This run uses the ASAP7 PDK with modified .lib files. The gates' delay, capacitance and power values were changed, so the results differ from those of the original ASAP7. The other PDK files (.lef, .gds, wire RC) are unchanged.

File: src/rtl/tc_scan_scheduler.sv
// tc_scan_scheduler: round-robin scan of NCH MAX31855-style converters over one shared SPI master.
// Build option: define TC_FAULT_SKIP_EN to skip channels whose fault_sticky bit is set.
module tc_scan_scheduler #(
  parameter int NCH = 4,
  parameter int CLK_FREQ = 200,
  parameter int STARTUP_UNITS = 3,
  parameter int GAP_UNITS = 1
) (
  input  logic                     clk,
  input  logic                     rst_n,
  input  logic [NCH-1:0]           ch_enable,
  input  logic                     fault_clr,
  input  logic                     spi_not_busy,
  input  logic [31:0]              spi_rx_data,
  output logic                     spi_ena,
  output logic [NCH-1:0]           spi_cs_n,
  output logic                     res_valid,
  output logic [$clog2(NCH)-1:0]   res_ch,
  output logic [13:0]              res_tc_temp,
  output logic [11:0]              res_jn_temp,
  output logic [3:0]               res_fault,
  output logic [NCH-1:0]           fault_sticky,
  output logic                     scan_done
);
  localparam int STARTUP = CLK_FREQ * STARTUP_UNITS;
  localparam int GAP = CLK_FREQ * GAP_UNITS;
  localparam int CW = $clog2((STARTUP > GAP ? STARTUP : GAP) + 1);
  localparam int CHW = $clog2(NCH);

  typedef enum logic [2:0] {ST_STARTUP, ST_PICK, ST_REQ, ST_BUSY, ST_GAP} state_t;

  state_t           state, state_n;
  logic [CW-1:0]    cnt, cnt_n;
  logic [CHW-1:0]   ptr, ptr_n, cur_ch, cur_n, off, pick;
  logic [CHW:0]     sum;
  logic [NCH-1:0]   en_q, en_n, cand, skip, cs_nx;
  logic [2*NCH-1:0] rot;
  logic             ena_n, cap, found, later;

`ifdef TC_FAULT_SKIP_EN
  assign skip = fault_sticky;
`else
  assign skip = '0;
`endif

  // Rotate the candidate mask so the pointer sits at bit 0; the lowest set bit is the next channel.
  always_comb begin
    cand = ch_enable & ~skip;
    rot = {cand, cand} >> ptr;
    found = 1'b0;
    off = '0;
    later = 1'b0;
    for (int i = NCH - 1; i >= 0; i--)
      if (rot[i]) begin
        found = 1'b1;
        off = CHW'(i);
      end
    for (int i = 0; i < NCH; i++)
      if (i > int'(cur_ch) && en_q[i] && !skip[i]) later = 1'b1;
    sum = {1'b0, ptr} + {1'b0, off};
    pick = (sum >= (CHW+1)'(NCH)) ? CHW'(sum - (CHW+1)'(NCH)) : CHW'(sum);
  end

  always_comb begin
    state_n = state;
    cnt_n = cnt;
    ptr_n = ptr;
    cur_n = cur_ch;
    en_n = en_q;
    ena_n = spi_ena;
    cs_nx = spi_cs_n;
    cap = 1'b0;
    case (state)
      ST_STARTUP: begin
        cnt_n = (cnt == CW'(STARTUP - 1)) ? '0 : cnt + 1'b1;
        state_n = (cnt == CW'(STARTUP - 1)) ? ST_PICK : ST_STARTUP;
      end
      ST_PICK: if (found) begin
        state_n = ST_REQ;
        cur_n = pick;
        en_n = ch_enable;
        cs_nx = ~(NCH'(1) << pick);
      end
      ST_REQ: begin
        ena_n = spi_not_busy;
        state_n = spi_not_busy ? ST_REQ : ST_BUSY;
      end
      ST_BUSY: if (spi_not_busy) begin
        cap = 1'b1;
        cs_nx = '1;
        ptr_n = (cur_ch == CHW'(NCH - 1)) ? '0 : cur_ch + 1'b1;
        cnt_n = '0;
        state_n = ST_GAP;
      end
      ST_GAP: begin
        cnt_n = (cnt == CW'(GAP - 1)) ? '0 : cnt + 1'b1;
        state_n = (cnt == CW'(GAP - 1)) ? ST_PICK : ST_GAP;
      end
      default: begin
        state_n = ST_PICK;
        cnt_n = '0;
        ena_n = 1'b0;
        cs_nx = '1;
      end
    endcase
  end

  always_ff @(posedge clk or negedge rst_n) begin
    if (!rst_n) begin
      state <= ST_STARTUP;
      cnt <= '0;
      ptr <= '0;
      cur_ch <= '0;
      en_q <= '0;
      spi_ena <= 1'b0;
      spi_cs_n <= '1;
      res_valid <= 1'b0;
      res_ch <= '0;
      res_tc_temp <= '0;
      res_jn_temp <= '0;
      res_fault <= '0;
      fault_sticky <= '0;
      scan_done <= 1'b0;
    end else begin
      state <= state_n;
      cnt <= cnt_n;
      ptr <= ptr_n;
      cur_ch <= cur_n;
      en_q <= en_n;
      spi_ena <= ena_n;
      spi_cs_n <= cs_nx;
      res_valid <= cap;
      scan_done <= cap & ~later;
      fault_sticky <= (fault_clr ? '0 : fault_sticky) | ((cap && spi_rx_data[16]) ? (NCH'(1) << cur_ch) : '0);
      if (cap) begin
        res_ch <= cur_ch;
        res_tc_temp <= spi_rx_data[31:18];
        res_jn_temp <= spi_rx_data[15:4];
        res_fault <= {spi_rx_data[16], spi_rx_data[2:0]};
      end
    end
  end
endmodule

File: config.mk
export PLATFORM = asap7
export DESIGN_NAME = tc_scan_scheduler
export DESIGN_NICKNAME = d
export VERILOG_FILES = /design/src/rtl/tc_scan_scheduler.sv
export SDC_FILE = /design/constraint.sdc
export NUM_CORES = 1
export LEC_CHECK = 0
export BC_NLDM_LIB_FILES = /design/modified/asap7sc7p5t_AO_RVT_FF_nldm_211120.lib /design/modified/asap7sc7p5t_INVBUF_RVT_FF_nldm_220122.lib /design/modified/asap7sc7p5t_OA_RVT_FF_nldm_211120.lib /design/modified/asap7sc7p5t_SIMPLE_RVT_FF_nldm_211120.lib /design/modified/asap7sc7p5t_SEQ_RVT_FF_nldm_220123.lib
export BUFFER_PORTS_ARGS = -buffer_cell BUFx2_ASAP7_75t_R
export CAP_MARGIN = 20
export CORE_MARGIN = 1
export CORE_UTILIZATION = 60
export CORNER = BC
export CTS_BUF_LIST = BUFx4_ASAP7_75t_R
export DETAILED_ROUTE_END_ITERATION = 10
export PLACE_DENSITY = 0.95
export SLEW_MARGIN = 0
export SYNTH_ARGS = -nofsm -noshare
export SYNTH_HDL_FRONTEND = slang
export SYNTH_SLANG_ARGS = --single-unit
File: constraint.sdc
# times in ps, capacitances in fF
create_clock -name clk -period 260 [get_ports clk]
set_input_delay 39 -clock clk [delete_from_list [all_inputs] [get_ports clk]]
set_output_delay 39 -clock clk [all_outputs]
set_load 3 [all_outputs]
File: asap7_excerpts/config.mk
# Some lines of asap7/config.mk
# The design's config.mk overrides what is set with ?=.
export DONT_USE_CELLS          = *x1p*_ASAP7* *xp*_ASAP7*
export DONT_USE_CELLS          += SDF* ICG*
export IO_PLACER_H             ?= M4
export IO_PLACER_V             ?= M5
export PLACE_DENSITY ?= 0.60
export MIN_ROUTING_LAYER       ?= M2
export MIN_CLK_ROUTING_LAYER   ?= M4
export MAX_ROUTING_LAYER       ?= M7
File: asap7_excerpts/tech.lef
# Some lines of asap7/lef/asap7_tech_1x_201209.lef
LAYER M1
  TYPE ROUTING ;
  DIRECTION VERTICAL ;
  PITCH 0.036 ;
  WIDTH 0.018 ;
END M1
LAYER M2
  TYPE ROUTING ;
  DIRECTION HORIZONTAL ;
  WIDTH 0.018 ;
  PITCH 0.045 0.036 ;
END M2
LAYER M3
  TYPE ROUTING ;
  DIRECTION VERTICAL ;
  PITCH 0.036 ;
  WIDTH 0.018 ;
END M3
LAYER M4
  TYPE ROUTING ;
  DIRECTION HORIZONTAL ;
  PITCH 0.048 ;
  WIDTH 0.024 ;
END M4
LAYER M5
  TYPE ROUTING ;
  DIRECTION VERTICAL ;
  PITCH 0.048 ;
  WIDTH 0.024 ;
END M5
LAYER M6
  TYPE ROUTING ;
  DIRECTION HORIZONTAL ;
  PITCH 0.064 ;
  WIDTH 0.032 ;
END M6
LAYER M7
  TYPE ROUTING ;
  DIRECTION VERTICAL ;
  PITCH 0.064 ;
  WIDTH 0.032 ;
  TYPE ROUTING ;
  DIRECTION VERTICAL ;
END M7
# Some lines of asap7/lef/asap7sc7p5t_28_R_1x_220121a.lef
SITE asap7sc7p5t
  CLASS CORE ;
  SIZE 0.054 BY 0.270 ;
END asap7sc7p5t
File: asap7_excerpts/setRC.tcl
# Some lines of asap7/setRC.tcl
# kohm/um and fF/um, for estimates until the routed wires are extracted.
set_layer_rc -layer M2 -resistance 4.62311E-02 -capacitance 1.84542E-01
set_layer_rc -layer M3 -resistance 3.63251E-02 -capacitance 1.53955E-01
set_layer_rc -layer M4 -resistance 2.03083E-02 -capacitance 1.89434E-01
set_layer_rc -layer M5 -resistance 1.93005E-02 -capacitance 1.71593E-01
set_layer_rc -layer M6 -resistance 1.18619E-02 -capacitance 1.76146E-01
set_layer_rc -layer M7 -resistance 1.25311E-02 -capacitance 1.47030E-01
set_wire_rc -signal -resistance 3.23151E-02 -capacitance 1.73323E-01
set_wire_rc -clock -resistance 5.13971E-02 -capacitance 1.44549E-01
File: asap7_excerpts/modified/cells.lib
/* modified .lib (not the original values) */
/* Excerpt of the modified library that the flow read. Cells: for some kinds of gate, the type with
   the most instances after synthesis of the first run. It also covers part of the worst setup path
   after synthesis of the first run. Some of that path's arcs have their delay table, with only the
   index points near the path's slews and loads. Where several tables fit an arc's edges, the
   slowest sets its delay; tables that set no delay on this path are left out. The other tables are
   samples, cut to their first index points. All files have the units and conditions of the first.
   Other cells, attributes and tables are omitted. */
/* /design/modified/asap7sc7p5t_AO_RVT_FF_nldm_211120.lib (modified) */
library (asap7sc7p5t_AO_RVT_FF_nldm_211120) {
  delay_model : table_lookup;
  capacitive_load_unit (1,ff);
  leakage_power_unit : "1pW";
  time_unit : "1ps";
  voltage_unit : "1V";
  input_threshold_pct_fall : 50;
  input_threshold_pct_rise : 50;
  nom_voltage : 0.77;
  output_threshold_pct_fall : 50;
  output_threshold_pct_rise : 50;
  slew_lower_threshold_pct_fall : 10;
  slew_lower_threshold_pct_rise : 10;
  slew_upper_threshold_pct_fall : 90;
  slew_upper_threshold_pct_rise : 90;
  lu_table_template (delay_template_7x7_x1) {
    variable_1 : input_net_transition;
    variable_2 : total_output_net_capacitance;
  }
  power_lut_template (power_template_7x7_x1) {
    variable_1 : input_transition_time;
    variable_2 : total_output_net_capacitance;
  }
  cell (AO21x1_ASAP7_75t_R) {
    area : 0.08748;
    leakage_power () {
      value : 104.159;
    }
    pin (Y) {
      direction : output;
      function : "(A1 * A2) + (B)";
      max_capacitance : 46.08;
      internal_power () {
        related_pin : "B";
        when : "(!A1 * !A2)";
        rise_power (power_template_7x7_x1) {
          index_1 ("5, 10");
          index_2 ("0.72, 1.44");
          values ( \
            "0.122072, 0.127815", \
            "0.11621, 0.120936" \
          );
        }
      }
    }
    pin (A1) {
      direction : input;
      capacitance : 0.589008;
    }
    pin (A2) {
      direction : input;
      capacitance : 0.602464;
    }
    pin (B) {
      direction : input;
      capacitance : 0.60274;
    }
  }
  cell (AO221x2_ASAP7_75t_R) {
    area : 0.16038;
    pin (Y) {
      direction : output;
      function : "(A1 * A2) + (B1 * B2) + (C)";
      max_capacitance : 92.16;
      timing () {
        related_pin : "A1";
        timing_sense : positive_unate;
        timing_type : combinational;
        when : "(A2 * B1 * !B2 * !C)";
        cell_fall (delay_template_7x7_x1) {
          index_1 ("10, 20");
          index_2 ("1.44, 2.88");
          values ( \
            "16.6974, 18.572", \
            "17.7978, 19.6714" \
          );
        }
      }
    }
    pin (A1) {
      direction : input;
      capacitance : 0.497747;
    }
    pin (A2) {
      direction : input;
      capacitance : 0.464958;
    }
    pin (B1) {
      direction : input;
      capacitance : 0.542098;
    }
    pin (B2) {
      direction : input;
      capacitance : 0.510274;
    }
    pin (C) {
      direction : input;
      capacitance : 0.507298;
    }
  }
}
/* /design/modified/asap7sc7p5t_INVBUF_RVT_FF_nldm_220122.lib (modified) */
library (asap7sc7p5t_INVBUF_RVT_FF_nldm_211120) {
  lu_table_template (delay_template_7x7_x1) {
    variable_1 : input_net_transition;
    variable_2 : total_output_net_capacitance;
  }
  cell (BUFx2_ASAP7_75t_R) {
    area : 0.0729;
    leakage_power () {
      value : 119.161;
    }
    pin (Y) {
      direction : output;
      function : "A";
      max_capacitance : 92.16;
      timing () {
        related_pin : "A";
        timing_sense : positive_unate;
        timing_type : combinational;
        cell_rise (delay_template_7x7_x1) {
          index_1 ("5, 10");
          index_2 ("1.44, 2.88, 5.76");
          values ( \
            "10.0097, 11.8137, 15.0126", \
            "11.2125, 13.0119, 16.2127" \
          );
        }
      }
    }
    pin (A) {
      direction : input;
      capacitance : 0.582812;
    }
  }
  cell (INVx1_ASAP7_75t_R) {
    area : 0.04374;
    leakage_power () {
      value : 31.6377;
    }
    pin (Y) {
      direction : output;
      function : "!A";
      max_capacitance : 46.08;
      timing () {
        related_pin : "A";
        timing_sense : negative_unate;
        timing_type : combinational;
        cell_rise (delay_template_7x7_x1) {
          index_1 ("5, 10, 20");
          index_2 ("0.72, 1.44, 2.88");
          values ( \
            "5.61139, 7.74504, 11.9231", \
            "7.20825, 9.56193, 13.7211", \
            "9.46811, 12.5945, 17.521" \
          );
        }
      }
    }
    pin (A) {
      direction : input;
      capacitance : 0.683716;
    }
  }
}
/* /design/modified/asap7sc7p5t_OA_RVT_FF_nldm_211120.lib (modified) */
library (asap7sc7p5t_OA_RVT_FF_nldm_211120) {
  lu_table_template (delay_template_7x7_x1) {
    variable_1 : input_net_transition;
    variable_2 : total_output_net_capacitance;
  }
  cell (OA211x2_ASAP7_75t_R) {
    area : 0.11664;
    pin (Y) {
      direction : output;
      function : "(A1 * B * C) + (A2 * B * C)";
      max_capacitance : 92.16;
      timing () {
        related_pin : "C";
        timing_sense : positive_unate;
        timing_type : combinational;
        when : "(A1 * A2 * B)";
        cell_fall (delay_template_7x7_x1) {
          index_1 ("5, 10");
          index_2 ("1.44, 2.88");
          values ( \
            "29.5866, 32.7524", \
            "31.251, 34.4312" \
          );
        }
      }
    }
    pin (A1) {
      direction : input;
      capacitance : 0.541166;
    }
    pin (A2) {
      direction : input;
      capacitance : 0.570419;
    }
    pin (B) {
      direction : input;
      capacitance : 0.437017;
    }
    pin (C) {
      direction : input;
      capacitance : 0.447261;
    }
  }
  cell (OA21x2_ASAP7_75t_R) {
    area : 0.10206;
    leakage_power () {
      value : 123.129;
    }
    pin (Y) {
      direction : output;
      function : "(A1 * B) + (A2 * B)";
      max_capacitance : 92.16;
    }
    pin (A1) {
      direction : input;
      capacitance : 0.618357;
    }
    pin (A2) {
      direction : input;
      capacitance : 0.64849;
    }
    pin (B) {
      direction : input;
      capacitance : 0.636321;
    }
  }
}
/* /design/modified/asap7sc7p5t_SIMPLE_RVT_FF_nldm_211120.lib (modified) */
library (asap7sc7p5t_SIMPLE_RVT_FF_nldm_250407) {
  lu_table_template (delay_template_7x7) {
    variable_1 : input_net_transition;
    variable_2 : total_output_net_capacitance;
  }
  power_lut_template (power_template_7x7) {
    variable_1 : input_transition_time;
    variable_2 : total_output_net_capacitance;
  }
  cell (AND2x2_ASAP7_75t_R) {
    area : 0.08748;
    cell_leakage_power : 137.084;
    leakage_power () {
      value : 137.084;
    }
    pin (Y) {
      direction : output;
      function : "(A * B)";
      max_capacitance : 92.16;
      timing () {
        related_pin : "A";
        timing_sense : positive_unate;
        timing_type : combinational;
        cell_rise (delay_template_7x7) {
          index_1 ("5, 10");
          index_2 ("1.44, 2.88, 5.76");
          values ( \
            "10.4085, 12.1907, 15.2651", \
            "11.1032, 12.8837, 15.9541" \
          );
        }
      }
      internal_power () {
        related_pin : "B";
        rise_power (power_template_7x7) {
          index_1 ("5, 10, 20");
          index_2 ("1.44, 2.88");
          values ( \
            "0.756491, 0.781753", \
            "0.745052, 0.767133", \
            "0.730656, 0.744314" \
          );
        }
      }
    }
    pin (A) {
      direction : input;
      capacitance : 0.520285;
    }
    pin (B) {
      direction : input;
      capacitance : 0.53085;
    }
  }
  cell (NAND2x1_ASAP7_75t_R) {
    area : 0.08748;
    cell_leakage_power : 129.25;
    leakage_power () {
      value : 129.25;
    }
    pin (Y) {
      direction : output;
      function : "(!A) + (!B)";
      max_capacitance : 46.08;
      timing () {
        related_pin : "A";
        timing_sense : negative_unate;
        timing_type : combinational;
        cell_rise (delay_template_7x7) {
          index_1 ("5, 10, 20");
          index_2 ("0.72, 1.44");
          values ( \
            "5.19581, 6.53732", \
            "6.29397, 7.64349", \
            "8.23718, 9.8429" \
          );
        }
      }
    }
    pin (A) {
      direction : input;
      capacitance : 0.981872;
    }
    pin (B) {
      direction : input;
      capacitance : 0.9833;
    }
  }
  cell (NOR2x1_ASAP7_75t_R) {
    area : 0.08748;
    cell_leakage_power : 46.3316;
    leakage_power () {
      value : 46.3316;
    }
    pin (Y) {
      direction : output;
      function : "(!A * !B)";
      max_capacitance : 46.08;
      timing () {
        related_pin : "A";
        timing_sense : negative_unate;
        timing_type : combinational;
        cell_rise (delay_template_7x7) {
          index_1 ("5, 10, 20");
          index_2 ("0.72, 1.44");
          values ( \
            "4.25595, 5.44087", \
            "5.02041, 6.24315", \
            "6.00528, 7.46313" \
          );
        }
      }
    }
    pin (A) {
      direction : input;
      capacitance : 1.32912;
    }
    pin (B) {
      direction : input;
      capacitance : 1.34711;
    }
  }
  cell (OR4x1_ASAP7_75t_R) {
    area : 0.10206;
    cell_leakage_power : 103.118;
    leakage_power () {
      value : 103.118;
    }
    pin (Y) {
      direction : output;
      function : "(A) + (B) + (C) + (D)";
      max_capacitance : 46.08;
      timing () {
        related_pin : "D";
        timing_sense : positive_unate;
        timing_type : combinational;
        cell_fall (delay_template_7x7) {
          index_1 ("10, 20, 40");
          index_2 ("1.44, 2.88, 5.76");
          values ( \
            "23.3184, 27.08, 33.4183", \
            "24.5297, 28.2911, 34.6179", \
            "26.4799, 30.2956, 36.6764" \
          );
        }
      }
    }
    pin (A) {
      direction : input;
      capacitance : 0.578098;
    }
    pin (B) {
      direction : input;
      capacitance : 0.540008;
    }
    pin (C) {
      direction : input;
      capacitance : 0.538854;
    }
    pin (D) {
      direction : input;
      capacitance : 0.55479;
    }
  }
  cell (TIEHIx1_ASAP7_75t_R) {
    area : 0.04374;
    cell_leakage_power : 1.09835;
    leakage_power () {
      value : 1.09835;
    }
    pin (H) {
      direction : output;
      function : "1";
    }
  }
  cell (XNOR2x2_ASAP7_75t_R) {
    area : 0.16038;
    cell_leakage_power : 276.313;
    leakage_power () {
      value : 276.313;
    }
    pin (Y) {
      direction : output;
      function : "(A * B) + (!A * !B)";
      max_capacitance : 92.16;
      timing () {
        related_pin : "A";
        timing_sense : non_unate;
        timing_type : combinational;
        cell_rise (delay_template_7x7) {
          index_1 ("5, 10");
          index_2 ("1.44, 2.88");
          values ( \
            "12.8559, 14.2617", \
            "13.5722, 14.9814" \
          );
        }
      }
    }
    pin (A) {
      direction : input;
      capacitance : 1.07142;
    }
    pin (B) {
      direction : input;
      capacitance : 1.0042;
    }
  }
}
/* /design/modified/asap7sc7p5t_SEQ_RVT_FF_nldm_220123.lib (modified) */
library (asap7sc7p5t_SEQ_RVT_FF_nldm_220123) {
  lu_table_template (delay_template_7x7) {
    variable_1 : input_net_transition;
    variable_2 : total_output_net_capacitance;
  }
  power_lut_template (passive_power_template_7x1) {
    variable_1 : input_transition_time;
  }
  cell (DFFASRHQNx1_ASAP7_75t_R) {
    area : 0.37908;
    leakage_power () {
      value : 291.727;
    }
    pin (QN) {
      direction : output;
      function : "IQN";
      max_capacitance : 46.08;
      timing () {
        related_pin : "CLK";
        timing_sense : non_unate;
        timing_type : rising_edge;
        cell_fall (delay_template_7x7) {
          index_1 ("5, 10");
          index_2 ("2.88, 5.76");
          values ( \
            "45.3539, 54.6982", \
            "46.8457, 56.1872" \
          );
        }
      }
    }
    pin (CLK) {
      direction : input;
      capacitance : 0.543404;
      internal_power () {
        when : "(!D * !RESETN * !SETN * !QN)";
        rise_power (passive_power_template_7x1) {
          index_1 ("5, 10");
          values ( \
            "0.30105, 0.296694" \
          );
        }
      }
    }
    pin (D) {
      direction : input;
      capacitance : 0.673303;
    }
    pin (RESETN) {
      direction : input;
      capacitance : 0.867142;
    }
    pin (SETN) {
      direction : input;
      capacitance : 1.25762;
    }
    ff (IQN,IQNN) {
      clear : "!SETN";
      clocked_on : "CLK";
      next_state : "!D";
      preset : "!RESETN";
    }
  }
}
The following results are with the modified .lib, not the original.
==> Yosys cells after proc, flatten, opt, wreduce, memory -nomap -nowiden <==
Index checks and enable logic that the tools add are counted.
{ "word_totals": {"reg_bits": 64, "in_bits": 40, "output_inout_bits": 43, "wordCells": 84} }
{ "op_classes": {"n_addsub": 4, "magnitude_cmp": 4, "n_eq_ne": 9, "n_shift": 3, "mux": 31, "bitwise_logic": 6, "n_reduce_logical": 13} }
{ "ops": {"columns": ["operator", "n"], "rows": [
  ["case mux 10 bit (4 select lines)", 1],
  ["2-to-1 mux 10 bit", 3],
  ["2-to-1 mux 4 bit", 4],
  ["case mux 3 bit (5 select lines)", 1],
  ["2-to-1 mux 2 bit", 6],
  ["case mux 4 bit (3 select lines)", 1],
  ["2-to-1 mux 1 bit", 11],
  ["adder 10 x 1 -> 10 bit, second input constant", 1],
  ["== test 10 bit, second input constant", 1],
  ["== test 10 x 8 -> 1 bit, second input constant", 1],
  ["2-to-1 mux 3 bit", 3],
  ["AND reduction 2 bit", 4],
  ["left shift 1 x 2 -> 4 bit, first input constant", 2],
  [">> shifter 8 x 2 -> 4 bit", 1],
  ["== test 3 x 2 -> 1 bit, second input constant", 2],
  ["greater-than comparator 2 bit, first input constant", 2],
  ["logical AND 1 bit", 4],
  ["inequality test 2 bit, second input constant", 2],
  ["inverter 4 bit", 1],
  ["bitwise OR 4 bit", 1],
  ["OR reduction 4 bit", 1],
  ["adder 2 x 2 -> 3 bit", 1],
  ["== test 3 x 1 -> 1 bit, second input constant", 1],
  ["== test 3 bit, second input constant", 1],
  ["other kinds (12)", 14]
]} }

==> Depth between registers and ports, before layout <==
Gate-level depths: netlist of the first run.
{ "logic_depth": {"word_depth": 12, "depth_mapped": 7, "ltp_nobuf": 5} }

==> Least setup slack after synthesis of the first run <==
OpenSTA, ideal clock, no wires.
{ "synth_path": {"path_type": "register to register", "start": "register cnt[0]", "end": "register cnt[4]", "setup_time_ps": 6.0, "arrival_ps": 168.2, "required_ps": 254.0, "setup_slack_ps": 85.9, "path_stages_with_launch": 6, "path_buffers": 0, "synth_period_minus_slack_ps": 174.1, "path_cell_list": "DFFASRHQNx1 > OR3x1 > OR4x1 > OR4x1 > AO221x2 > OA211x2"} }
{ "synth_via": {"elab_chain_cells": 3, "elab_cells_between_ends": 6, "classes_between": "1 x add/sub; 2 x eq/ne; 3 x mux"} }
{ "synth_lines": {"columns": ["item", "line", "text"], "rows": [
  ["start: declaration", "33", "logic [CW-1:0] cnt, cnt_n;"],
  ["start signal: assignment", "126", "cnt <= cnt_n;"],
  ["adder 10 x 1 -> 10 bit (tied with other cells)", "75, 96", null],
  ["2-to-1 mux 10 bit, on equally long branches", "75, 96", null],
  ["case mux 10 bit (4 select lines) (*)", "73", "case (state)"]
]} }
Mark *: on every way between the ends. The rest lies on a longest branch, timed or not.
A chain may end at the register's enable or synchronous reset.

==> Final worst setup path of the first run <==
{ "layout_path": {"start": "register state[2]", "end": "register res_tc_temp[0]"} }
{ "layout_via": {"elab_chain_cells": 2} }
{ "layout_lines": {"columns": ["item", "line", "text"], "rows": [
  ["start: declaration", "32", "state_t state, state_n;"],
  ["start signal: assignment", "125", "state <= state_n;"],
  ["== test 3 x 2 -> 1 bit", "73", null],
  ["2-to-1 mux 1 bit", "73", null],
  ["end signal: assignment", "137", "res_tc_temp <= spi_rx_data[31:18];"],
  ["end: declaration", "19", "output logic [13:0] res_tc_temp,"]
]} }
Every way passes these cells.

==> The excerpt's cells in the synthesized netlist of the first run <==
{ "synth_cell_usage": {"columns": ["lib_cell", "n", "area_um2"], "rows": [
  ["DFFASRHQNx1", 63, 23.882],
  ["INVx1", 62, 2.712],
  ["AO21x1", 47, 4.112],
  ["AND2x2", 37, 3.237],
  ["OA21x2", 18, 1.837],
  ["BUFx2", 14, 1.021],
  ["NAND2x1", 9, 0.787],
  ["OR4x1", 7, 0.714],
  ["NOR2x1", 7, 0.612],
  ["OA211x2", 4, 0.467],
  ["XNOR2x2", 2, 0.321],
  ["AO221x2", 1, 0.160],
  ["TIEHIx1", 1, 0.044],
  ["types not in the excerpt (15)", 46, 5.351],
  ["all cells", 318, 45.256]
]} }

==> Worst setup path after synthesis of the first run, arc by arc <==
OpenSTA, ideal clock, no wires.
{ "synth_path_start": {"path_type": "register to register", "launch_clk_at_ps": 0.0} }
{ "synth_path_arcs": {"columns": ["lib_cell", "arc", "edges", "input_transition_ps", "fanout", "load_cap_fF", "cell_delay_ps", "t_out_ps"], "rows": [
  ["DFFASRHQNx1", "CLK -> QN", "rise -> fall", 0.0, 5, 3.59, 46.2, 46.2],
  ["OR3x1", "A -> Y", "fall -> fall", 29.3, 4, 2.89, 24.9, 71.0],
  ["OR4x1", "C -> Y", "fall -> fall", 15.5, 3, 1.60, 24.2, 95.2],
  ["OR4x1", "D -> Y", "fall -> fall", 11.7, 3, 2.16, 25.4, 120.6],
  ["AO221x2", "A1 -> Y", "fall -> fall", 13.8, 5, 2.50, 18.5, 139.1],
  ["OA211x2", "C -> Y", "fall -> fall", 8.4, 1, 0.67, 29.0, 168.2]
]} }
{ "synth_path_end": {"arrival_ps": 168.2, "required_ps": 254.0, "setup_slack_ps": 85.9} }

The following results are with the modified .lib, not the original.
==> results.cfg, run 1 <==
[outcome]
outcome = finished, final reports clean

[placement]
preCtsSetupSlack_ps = 55.8
hpwl_um = 668
place.gp.congestion = 0.513
port_buffers = 80

[sta]
timing.final.crit_share_pct = 80.9
fin_setup_tns_ps = 0
setup_violations = 0
clock_skew_ps = 1.85
fin_ws_ps = 49.8
fmax_ghz = 4.76
slew_headroom_pct = 63.6
worst_pin_slew_ps = 117
rsz0062_at_grt = no
period_needed_ps = 210
slew_violations = 0
hold_viol_final = 0

[worst_hold_path]
min_from = spi_rx_data[30]
worstHoldPathType = in2reg

[clock_network]
insertion_delay_ps = 35
tritoncts = done
path_clk_slew_ps = 14
root_buffer = BUFx4
cts_hold_buf = 0
ctsHtreeMaxLevel = 3
cts_resized = 0
ctsLongestPathBuffers = 2
postCtsSetupBuffers = 0
numCtsBuffers = 9
cts.sinks = 63

[worst_setup_path]
worstRegToRegCells = 5
slowest_delay_ps = 57
required_ps = 283
crit_arrival_ps = 233
reg2reg_slack_ps = 50
reg2reg_to = res_tc_temp[0]
cp.buffers_inverters = 3
critPathCapture = res_tc_temp[0]
crit_family = buffers and inverters
cp_max_fo = 27
crit_chain = INVx1 -> OR4x1 -> INVx1 -> BUFx3 -> OA21x2
crit_path_end_kind = flip-flop
worst-path-stages = 5
rr_startpoint = state[2]
crit_start = state[2]
path_class = reg2reg
crit_top_cell = INVx1
critPathSlowestCell = DFFASRHQNx1
critPathLaunchType = flip-flop

[detailed_routing]
drc = 0
dr_wl_m3_um = 436
wl_um = 903
drtAntennaViolNets = 0
wl_per_cell_um = 1.72
drtIter0Drc = 165
via_per_inst = 6.40
detail_route.first_pass.iterations = 4
dr_wl_m4_um = 137
wirelength_m2_um = 294
vias = 3366

[cells_and_area]
insertedDiodeCount = 0
final_layout_size_suffix_gt1_share_pct = 36.4
final_cell_mix = 80 x BUFx2, 63 x DFFASRHQNx1, 63 x TIEHIx1
final_nets = 500
nFillCells = 300
syn_to_final_growth_pct = 24.2
final_common_cell = BUFx2

[die]
dieArea_um2 = 114
rows = 31
io_pins = 83
fp.dieW_um = 10.7
core_um2 = 72.3
initial_utilization_pct = 62.6
die_y_um = 10.7

[pwr]
p_switching_mw = 0.696
switching_share_pct = 40.9
combPwrFrac_pct = 51.8
ir_worst_vdd_mv = 8.27
powerDensity_nw_per_um2 = 30200
p_leak_nw = 36.2
seqPwrFrac_pct = 35.3
internal-power_mw = 1.00
power.share.clock_pct = 12.9

[grt]
grt_pass1_vias = 3196
grt_max_degree = 42
grt_overflow = 0
grt.total_usage_pct = 10.2
grt_pass1_wl_um = 1490

[logic_synthesis]
syn_area_per_cell_um2 = 0.142
ys_warn_count = 1
ys_seq_area_share_pct = 52.8
syn_inst = 318
synth_flop_cell = DFFASRHQNx1
netlist_area_um2 = 45.3
ys_ff_latch = 63
ys_async_sr_fraction_pct = 100
synth_cell_types = 28

[flow_run]
maxCapViolations = 0
-- stage by stage --
stage | area [um2] | hold WS (ps) | utilization (%) | total power, mW | std cells
floorplan | 48.0 | 14.0 | - | 1.31 | 380
global placement | 54.9 | 34.2 | 75.8 | 1.46 | 511
detailed placement | 54.9 | 35.0 | 75.8 | 1.48 | 511
CTS | 56.2 | 8.41 | 77.7 | 1.70 | 526
global route | 56.2 | 6.70 | 77.7 | 1.76 | 526
finish | 56.2 | 7.68 | 77.7 | 1.70 | 526
-- synth_stat cells (5+ instances only) --
| cell type | count | area share, % |
|---|---|---|
| OA21x2 | 18 | 4.1 |
| AO32x1 | 5 | 1.3 |
| AO21x1 | 47 | 9.1 |
| DFFASRHQNx1 | 63 | 53 |
| OR2x2 | 6 | 1.2 |
| NOR2x1 | 7 | 1.4 |
| BUFx2 | 14 | 2.3 |
| OR3x1 | 6 | 1.2 |
| OAI21x1 | 7 | 1.8 |
| INVx1 | 62 | 6.0 |
| OR4x1 | 7 | 1.6 |
| NAND2x1 | 9 | 1.7 |
| AND3x1 | 5 | 0.97 |
| AND2x2 | 37 | 7.2 |
-- cell type report --
class / instances / area (um2) / area share (%)
flip-flops and latches: 63 / 23.9 / 42.5
multi-input cells: 178 / 17.6 / 31.3
repair buffers: 83 / 6.09 / 10.8
tie cells: 63 / 2.76 / 4.90
inverters: 62 / 2.71 / 4.82
well taps: 62 / 1.81 / 3.22
clock buffers: 10 / 1.02 / 1.82
clock inverters: 5 / 0.335 / 0.597
-- registers in the layout, indices dropped and copies added (netlist names) --
register / cells
res_tc_temp: 14
state: 3
ptr: 2
scan_done: 1
fault_sticky: 4
res_valid: 1
spi_cs_n: 4
res_fault: 4
res_jn_temp: 12
res_ch: 2
en_q: 3
spi_ena: 1
cur_ch: 2
cnt: 10
-- power by group through the flow --
stage / Sequential, mW / Clock (mW) / Combinational [mW]
2_1_floorplan: 0.571 / 0 / 0.738
3_3_place_gp: 0.602 / 0 / 0.860
3_5_place_dp: 0.606 / 0 / 0.877
4_1_cts: 0.599 / 0.219 / 0.881
5_1_grt: 0.608 / 0.231 / 0.917
6_report: 0.599 / 0.219 / 0.881
-- cell families (layout without fill, tap and decap cells) --
kind of cell / count (synthesis) / in the layout / synth area share [%]
AOI/OAI and AO/OA: 96 / 96 / 22.2
other: 1 / 63 / 0.0966
buffers and inverters: 76 / 160 / 8.25
xor gates and xnor gates: 3 / 3 / 1.06
DFF: 63 / 63 / 52.8
and+or+nand+nor: 79 / 79 / 15.6
-- worst min-delay path by stage --
| stage | endpoint | slack [ps] | cells after the start |
|---|---|---|---|
| 6_report | res_tc_temp[12] | 8 | 2 |
| 3_3_place_gp | spi_cs_n[0] | 34 | 1 |
| 2_1_floorplan | spi_cs_n[0] | 14 | 0 |
| 3_5_place_dp | spi_cs_n[1] | 35 | 1 |
| 4_1_cts | res_tc_temp[3] | 8 | 2 |
| 5_1_grt | res_tc_temp[12] | 7 | 2 |
-- layer usage --
metal	share of wire, %	GRT usage [%]
M4	15	3.57
M7	0	0
M6	0	0
M2	33	23.7
M3	48	19.7
M5	3.8	3.41
No activity file was read; power rests on OpenSTA's default activity.
==> inputs of run 2 (changes only) <==
--- a/config.mk
+++ b/config.mk
@@ -5,15 +5,16 @@
 export SDC_FILE = /design/constraint.sdc
 export NUM_CORES = 1
 export LEC_CHECK = 0
+export ABC_AREA = 1
 export BC_NLDM_LIB_FILES = /design/modified/asap7sc7p5t_AO_RVT_FF_nldm_211120.lib /design/modified/asap7sc7p5t_INVBUF_RVT_FF_nldm_220122.lib /design/modified/asap7sc7p5t_OA_RVT_FF_nldm_211120.lib /design/modified/asap7sc7p5t_SIMPLE_RVT_FF_nldm_211120.lib /design/modified/asap7sc7p5t_SEQ_RVT_FF_nldm_220123.lib
 export BUFFER_PORTS_ARGS = -buffer_cell BUFx2_ASAP7_75t_R
 export CAP_MARGIN = 20
 export CORE_MARGIN = 1
-export CORE_UTILIZATION = 60
+export CORE_UTILIZATION = 52
 export CORNER = BC
 export CTS_BUF_LIST = BUFx4_ASAP7_75t_R
 export DETAILED_ROUTE_END_ITERATION = 10
-export PLACE_DENSITY = 0.95
+export PLACE_DENSITY = 0.88
 export SLEW_MARGIN = 0
 export SYNTH_ARGS = -nofsm -noshare
 export SYNTH_HDL_FRONTEND = slang
==> constraint.sdc (replaced) <==
# times in ps, capacitances in fF
create_clock -name clk -period 180 [get_ports clk]
set_input_delay 27 -clock clk [delete_from_list [all_inputs] [get_ports clk]]
set_output_delay 27 -clock clk [all_outputs]
set_load 3 [all_outputs]
The following results are with the modified .lib, not the original.
==> run 2 against run 1 <==
Net effect:
- total power up 61%
- via count increased by 6.5%
- clock-buffer cell count fell by 1
- cell count increased by 12%
- critical path depth increased by 6
- worst setup slack got worse by 35 ps
- sequential power increased by 39%
- core utilization decreased by 12 points
- clock power grew 46%
- sequential cell count stayed put
- sequential share of layout area is 4.0 points lower
- critical path type unchanged
==> results.cfg, run 2 <==
[worst_setup_path]
reg2reg_slack_ps = 15
rr_startpoint = ptr[0]
path_class = reg2reg
required_ps = 201
crit_arrival_ps = 186
crit_path_end_kind = flip-flop
cp_max_fo = 11
critPathLaunchType = flip-flop
crit_start = ptr[0]

[cells_and_area]
top_regs = res_tc_temp (14), res_jn_temp (12), cnt (10)
top_register = res_tc_temp
final_cell_mix = 83 x BUFx2, 73 x INVx1, 63 x DFFASRHQNx1, 63 x TIEHIx1, 44 x AO21x1
largest_reg_flops = 14
final_common_cell = BUFx2
final_nets = 554
final_layout_size_suffix_gt1_share_pct = 27.9
insertedDiodeCount = 0
syn_to_final_growth_pct = 22.9

[sta]
period_needed_ps = 165
setup_violations = 0
rsz0062_at_grt = no
slew_violations = 0
timing.final.crit_share_pct = 91.6
timing.hold.ws_ps = 0.721
clock_skew_ps = 2.53
fin_setup_tns_ps = 0
worst_pin_slew_ps = 51.4
slew_headroom_pct = 83.9
fmax_ghz = 6.06
hold_viol_final = 0

[logic_synthesis]
synth.area.top_cells = DFFASRHQNx1 47%, AO21x1 7.6%, AOI21x1 6.5%, AND3x1 6.4%, INVx1 6.3%
synth_top_area_share_pct = 47.3
syn_area_per_cell_um2 = 0.139
synth_flop_cell = DFFASRHQNx1
ys_warn_count = 1
synth_common_cells = 73 x INVx1, 63 x DFFASRHQNx1, 44 x AO21x1, 37 x AND3x1, 28 x AOI21x1
ys_seq_area_share_pct = 47.3
synth_cell_types = 28
netlist_area_um2 = 50.5
ys_async_sr_fraction_pct = 100
synth.most_common_cell = INVx1
synth_area_leader_cell = DFFASRHQNx1
syn_inst = 364
ys_ff_latch = 63

[clock_network]
cts.sinks = 63
postCtsSetupBuffers = 0
tritoncts = done
ctsHtreeMaxLevel = 3
ctsLongestPathBuffers = 2
path_clk_slew_ps = 14
root_buffer = BUFx4
numCtsBuffers = 9
insertion_delay_ps = 35

[pwr]
ir_worst_vdd_mv = 13.4
p_leak_nw = 41.7
powerDensity_nw_per_um2 = 44000

[grt]
grt_max_degree = 36
grt_pass1_wl_um = 1520
grt_pass1_vias = 3312
grt_overflow = 0
grt.total_usage_pct = 8.35

[detailed_routing]
drtAntennaViolNets = 0
detail_route.first_pass.iterations = 4
routed.top_layer = M5
vias = 3585
dr_wl_m3_um = 418
dr_wl_m4_um = 120
wl_per_cell_um = 1.55
wl_um = 914
drc = 0
wirelength_m2_um = 334
drtIter0Drc = 148
via_per_inst = 6.07

[flow_run]
maxCapViolations = 0

[placement]
hpwl_um = 706
port_buffers = 80
place.gp.congestion = 0.528

[die]
dieArea_um2 = 140
fp.dieW_um = 11.9
initial_utilization_pct = 53.1
core_um2 = 95.0
io_pins = 83
rows = 36
die_y_um = 11.9

[worst_hold_path]
worstHoldPathType = in2async

[outcome]
outcome = finished, final reports clean
-- run 2: area by class of cell --
class	count	area [um2]
multi-input combinational	210	21.6
tap	72	2.10
fill	481	33.0
inverter	76	3.48
clock buffer	9	0.919
sequential	63	23.9
timing repair buffer	91	6.81
tie	63	2.76
clock inverter	7	0.510
-- run 2: metal layers --
metal	up-vias	GRT usage, %
M6	0	0
M3	227	15.7
M7	-	0
M2	1925	19.4
M1	1393	-
M5	0	3.46
M4	40	2.76
-- run 2: critical path, stage by stage (launching register included) --
cell and delay, ps:
DFFASRHQNx1 39, BUFx3 20, INVx8 14, NAND2x1 10, AOI21x1 6, NOR2x1 9, NAND2x2 6, NOR2x2 7
NOR2x2 11, INVx4 11, NOR2x2 8, AOI21x1 6
-- run 2: what timing repair did --
item | 4_1_cts | 5_1_grt
endpoints found under the hold margin | 15 | 0
hold buffers | 3 | 0
gates resized for setup | 0 | 0
-- run 2: where the power goes --
part | leakage [nW] | internal [mW] | switching, mW
Sequential | 10.8 | 0.723 | 0.110
Combinational | 29.7 | 0.643 | 0.931
Clock | 1.27 | 0.113 | 0.207
Total | 41.7 | 1.48 | 1.25
-- run 2: final timing paths --
path	end	cells past startpoint
max in group asynchronous	spi_cs_n[2]	3
min in group clk	en_q[1]	2
hold reg to reg	res_ch[0]	1
hold / removal	res_tc_temp[9]	2
setup / recovery	cur_ch[0]	11
setup reg to reg	cur_ch[0]	11
-- run 2: logic make-up (layout without fill, tap and decap cells) --
family / Yosys count / count (layout) / share of synthesized area (%)
other: 1 / 63 / 0.0867
buffers and inverters: 90 / 183 / 9.82
AOI/OAI and AO/OA: 89 / 89 / 18.4
DFF: 63 / 63 / 47.3
and+or+nand+nor: 107 / 107 / 19.9
xor gates and xnor gates: 14 / 14 / 4.48
-- run 2: metrics by stage --
step	utilization [%]	worst slack (ps)	total power [mW]	instances	area, um2
after floorplan	-	24.8	2.16	426	53.2
after global placement	63.6	20.8	2.40	572	60.4
after detailed placement	63.6	18.9	2.42	572	60.4
after CTS	65.3	15.5	2.74	591	62.1
after global routing	65.3	9.12	2.83	591	62.1
final	65.3	15.1	2.73	591	62.1
==> inputs of run 3 (changes only) <==
--- a/config.mk
+++ b/config.mk
@@ -8,7 +8,6 @@
 export ABC_AREA = 1
 export BC_NLDM_LIB_FILES = /design/modified/asap7sc7p5t_AO_RVT_FF_nldm_211120.lib /design/modified/asap7sc7p5t_INVBUF_RVT_FF_nldm_220122.lib /design/modified/asap7sc7p5t_OA_RVT_FF_nldm_211120.lib /design/modified/asap7sc7p5t_SIMPLE_RVT_FF_nldm_211120.lib /design/modified/asap7sc7p5t_SEQ_RVT_FF_nldm_220123.lib
 export BUFFER_PORTS_ARGS = -buffer_cell BUFx2_ASAP7_75t_R
-export CAP_MARGIN = 20
 export CORE_MARGIN = 1
 export CORE_UTILIZATION = 52
 export CORNER = BC
==> constraint.sdc (replaced) <==
# times in ps, capacitances in fF
create_clock -name clk -period 180 [get_ports clk]
set_input_delay 18 -clock clk [delete_from_list [all_inputs] [get_ports clk]]
set_output_delay 18 -clock clk [all_outputs]
set_load 3 [all_outputs]
The following results are with the modified .lib, not the original.
==> run 3 against run 2 <==
Net effect:
- the flow now finishes with violations (negative hold slack)
- clock skew fell by 0.23 ps
- die area unchanged
- critical path depth did not move
- largest power group unchanged
- clock-buffer cell count unchanged
- maximum frequency decreased by 0.99%
- first-iteration DRC count shrank 53%
- combinational power hardly changed
- largest cell class unchanged
- total power up 0.55%
- clock power fell by 2%
==> results.cfg, run 3 (synthesized netlist as in run 2, its figures left out) <==
[detailed_routing]
detail_route.first_pass.iterations = 3
wl_per_cell_um = 1.60
drc = 0
drtAntennaViolNets = 0
drtIter0Drc = 69
wl_um = 1000
vias = 3843
via_per_inst = 6.13

[die]
rows = 36
io_pins = 83
dieArea_um2 = 140
fp.dieW_um = 11.9
initial_utilization_pct = 53.1
die_y_um = 11.9
core_um2 = 95.0

[cells_and_area]
final_nets = 591
top_register = res_tc_temp
final_cell_mix = 120 x BUFx2, 73 x INVx1, 63 x DFFASRHQNx1, 63 x TIEHIx1, 44 x AO21x1
final_common_cell = BUFx2
top_regs = res_tc_temp (14), res_jn_temp (12), cnt (10)
final_layout_size_suffix_gt1_share_pct = 32.6
insertedDiodeCount = 0
syn_to_final_growth_pct = 28.0
largest_reg_flops = 14
nFillCells = 452

[sta]
setup_violations = 0
timing.hold.ws_ps = -0.598
hold_viol_final = 2
slew_headroom_pct = 76.3
rsz0062_at_grt = no
period_needed_ps = 167
slew_violations = 0
clock_skew_ps = 2.30
fin_setup_tns_ps = 0
worst_pin_slew_ps = 76.0
fmax_ghz = 6.00
timing.final.crit_share_pct = 92.5

[pwr]
powerDensity_nw_per_um2 = 42400
ir_worst_vdd_mv = 12.5
power_mw = 2.74
p_leak_nw = 43.8

[clock_network]
insertion_delay_ps = 35
numCtsBuffers = 9
ctsLongestPathBuffers = 2
cts.sinks = 63
tritoncts = done
cts_resized = 0
path_clk_slew_ps = 14
root_buffer = BUFx4
ctsHtreeMaxLevel = 3

[outcome]
outcome = finished with violations
violations = negative hold slack

[grt]
grt_overflow = 0
grt_pass1_wl_um = 1610
grt.total_usage_pct = 8.88
grt_pass1_vias = 3574
grt_max_degree = 36

[flow_run]
maxCapViolations = 0

[worst_setup_path]
crit_top_cell = NOR2x2
required_ps = 202
cp.buffers_inverters = 3
crit_path_end_kind = flip-flop
crit_family = simple AND/OR/NAND/NOR gates
critPathLaunchType = flip-flop
cp_max_fo = 11
path_class = reg2reg
crit_chain = BUFx3 -> INVx8 -> NAND2x1 -> AOI21x1 -> NOR2x1 -> NAND2x2 -> NOR2x2 -> NOR2x2 -> INVx4 -> NOR2x2 -> AOI21x1
crit_arrival_ps = 188
slowest_delay_ps = 38
reg2reg_slack_ps = 13
critPathSlowestCell = DFFASRHQNx1

[worst_hold_path]
worstHoldPathType = in2async

[placement]
hpwl_um = 727
place.gp.congestion = 0.524
port_buffers = 80
## run 3: timing repair
action	CTS	global route
hold endpoints to repair	51	1
hold buffers	39	1
setup buffers	0	0
## run 3: per-layer routing
layer  GRT usage [%]  vias up  wire, um
M1                 -     1466         -
M4              3.00       37       140
M3              18.5      270       483
M7                 0        -         0
M2              19.2     2070       342
M5              2.77        0        36
M6                 0        0         0
## run 3: layout make-up
class / count / area [um2] / area share [%]
repair buffers: 128 / 9.45 / 14.6
multi-input cells: 210 / 21.6 / 33.4
flip-flops and latches: 63 / 23.9 / 37.0
tie cells: 63 / 2.76 / 4.26
clock buffers: 9 / 0.919 / 1.42
well taps: 72 / 2.10 / 3.25
inverters: 76 / 3.48 / 5.39
clock inverters: 6 / 0.452 / 0.699
## run 3: worst paths after layout
path,from,endpoint,cells after the start
hold reg to reg,res_ch[0],res_ch[0],1
setup / recovery,ptr[0],cur_ch[0],11
min in group clk,ch_enable[1],en_q[1],3
hold / removal,rst_n,state[0],3
setup reg to reg,ptr[0],cur_ch[0],11
max in group asynchronous,rst_n,fault_sticky[0],3
## run 3: worst reg2reg max path, delay by kind of cell, from the launching register on
kind                   cells  stage delay [ps]
DFF                        1               38
buffers and inverters      3               46
and+or+nand+nor            6               56
AOI/OAI and AO/OA          2               12
## run 3: per-stage QoR
stage	utilization [%]	hold WS, ps	setup WS (ps)	std cells	instance area, um2
6_report	68.0	-0.598	13.4	627	64.6
5_1_grt	68.0	0.262	8.42	627	64.6
4_1_cts	68.0	0.131	16.2	626	64.6
3_5_place_dp	63.5	21.0	19.0	572	60.3
3_3_place_gp	63.5	21.2	20.7	572	60.3
2_1_floorplan	-	-7.02	24.8	426	53.2
## run 3: report_power, final
group          internal, mW  switching (mW)  total, mW  leakage (nW)
logic                 0.653           0.942       1.60          31.8
registers             0.724           0.111      0.835          10.8
clock network         0.111           0.202      0.313          1.24
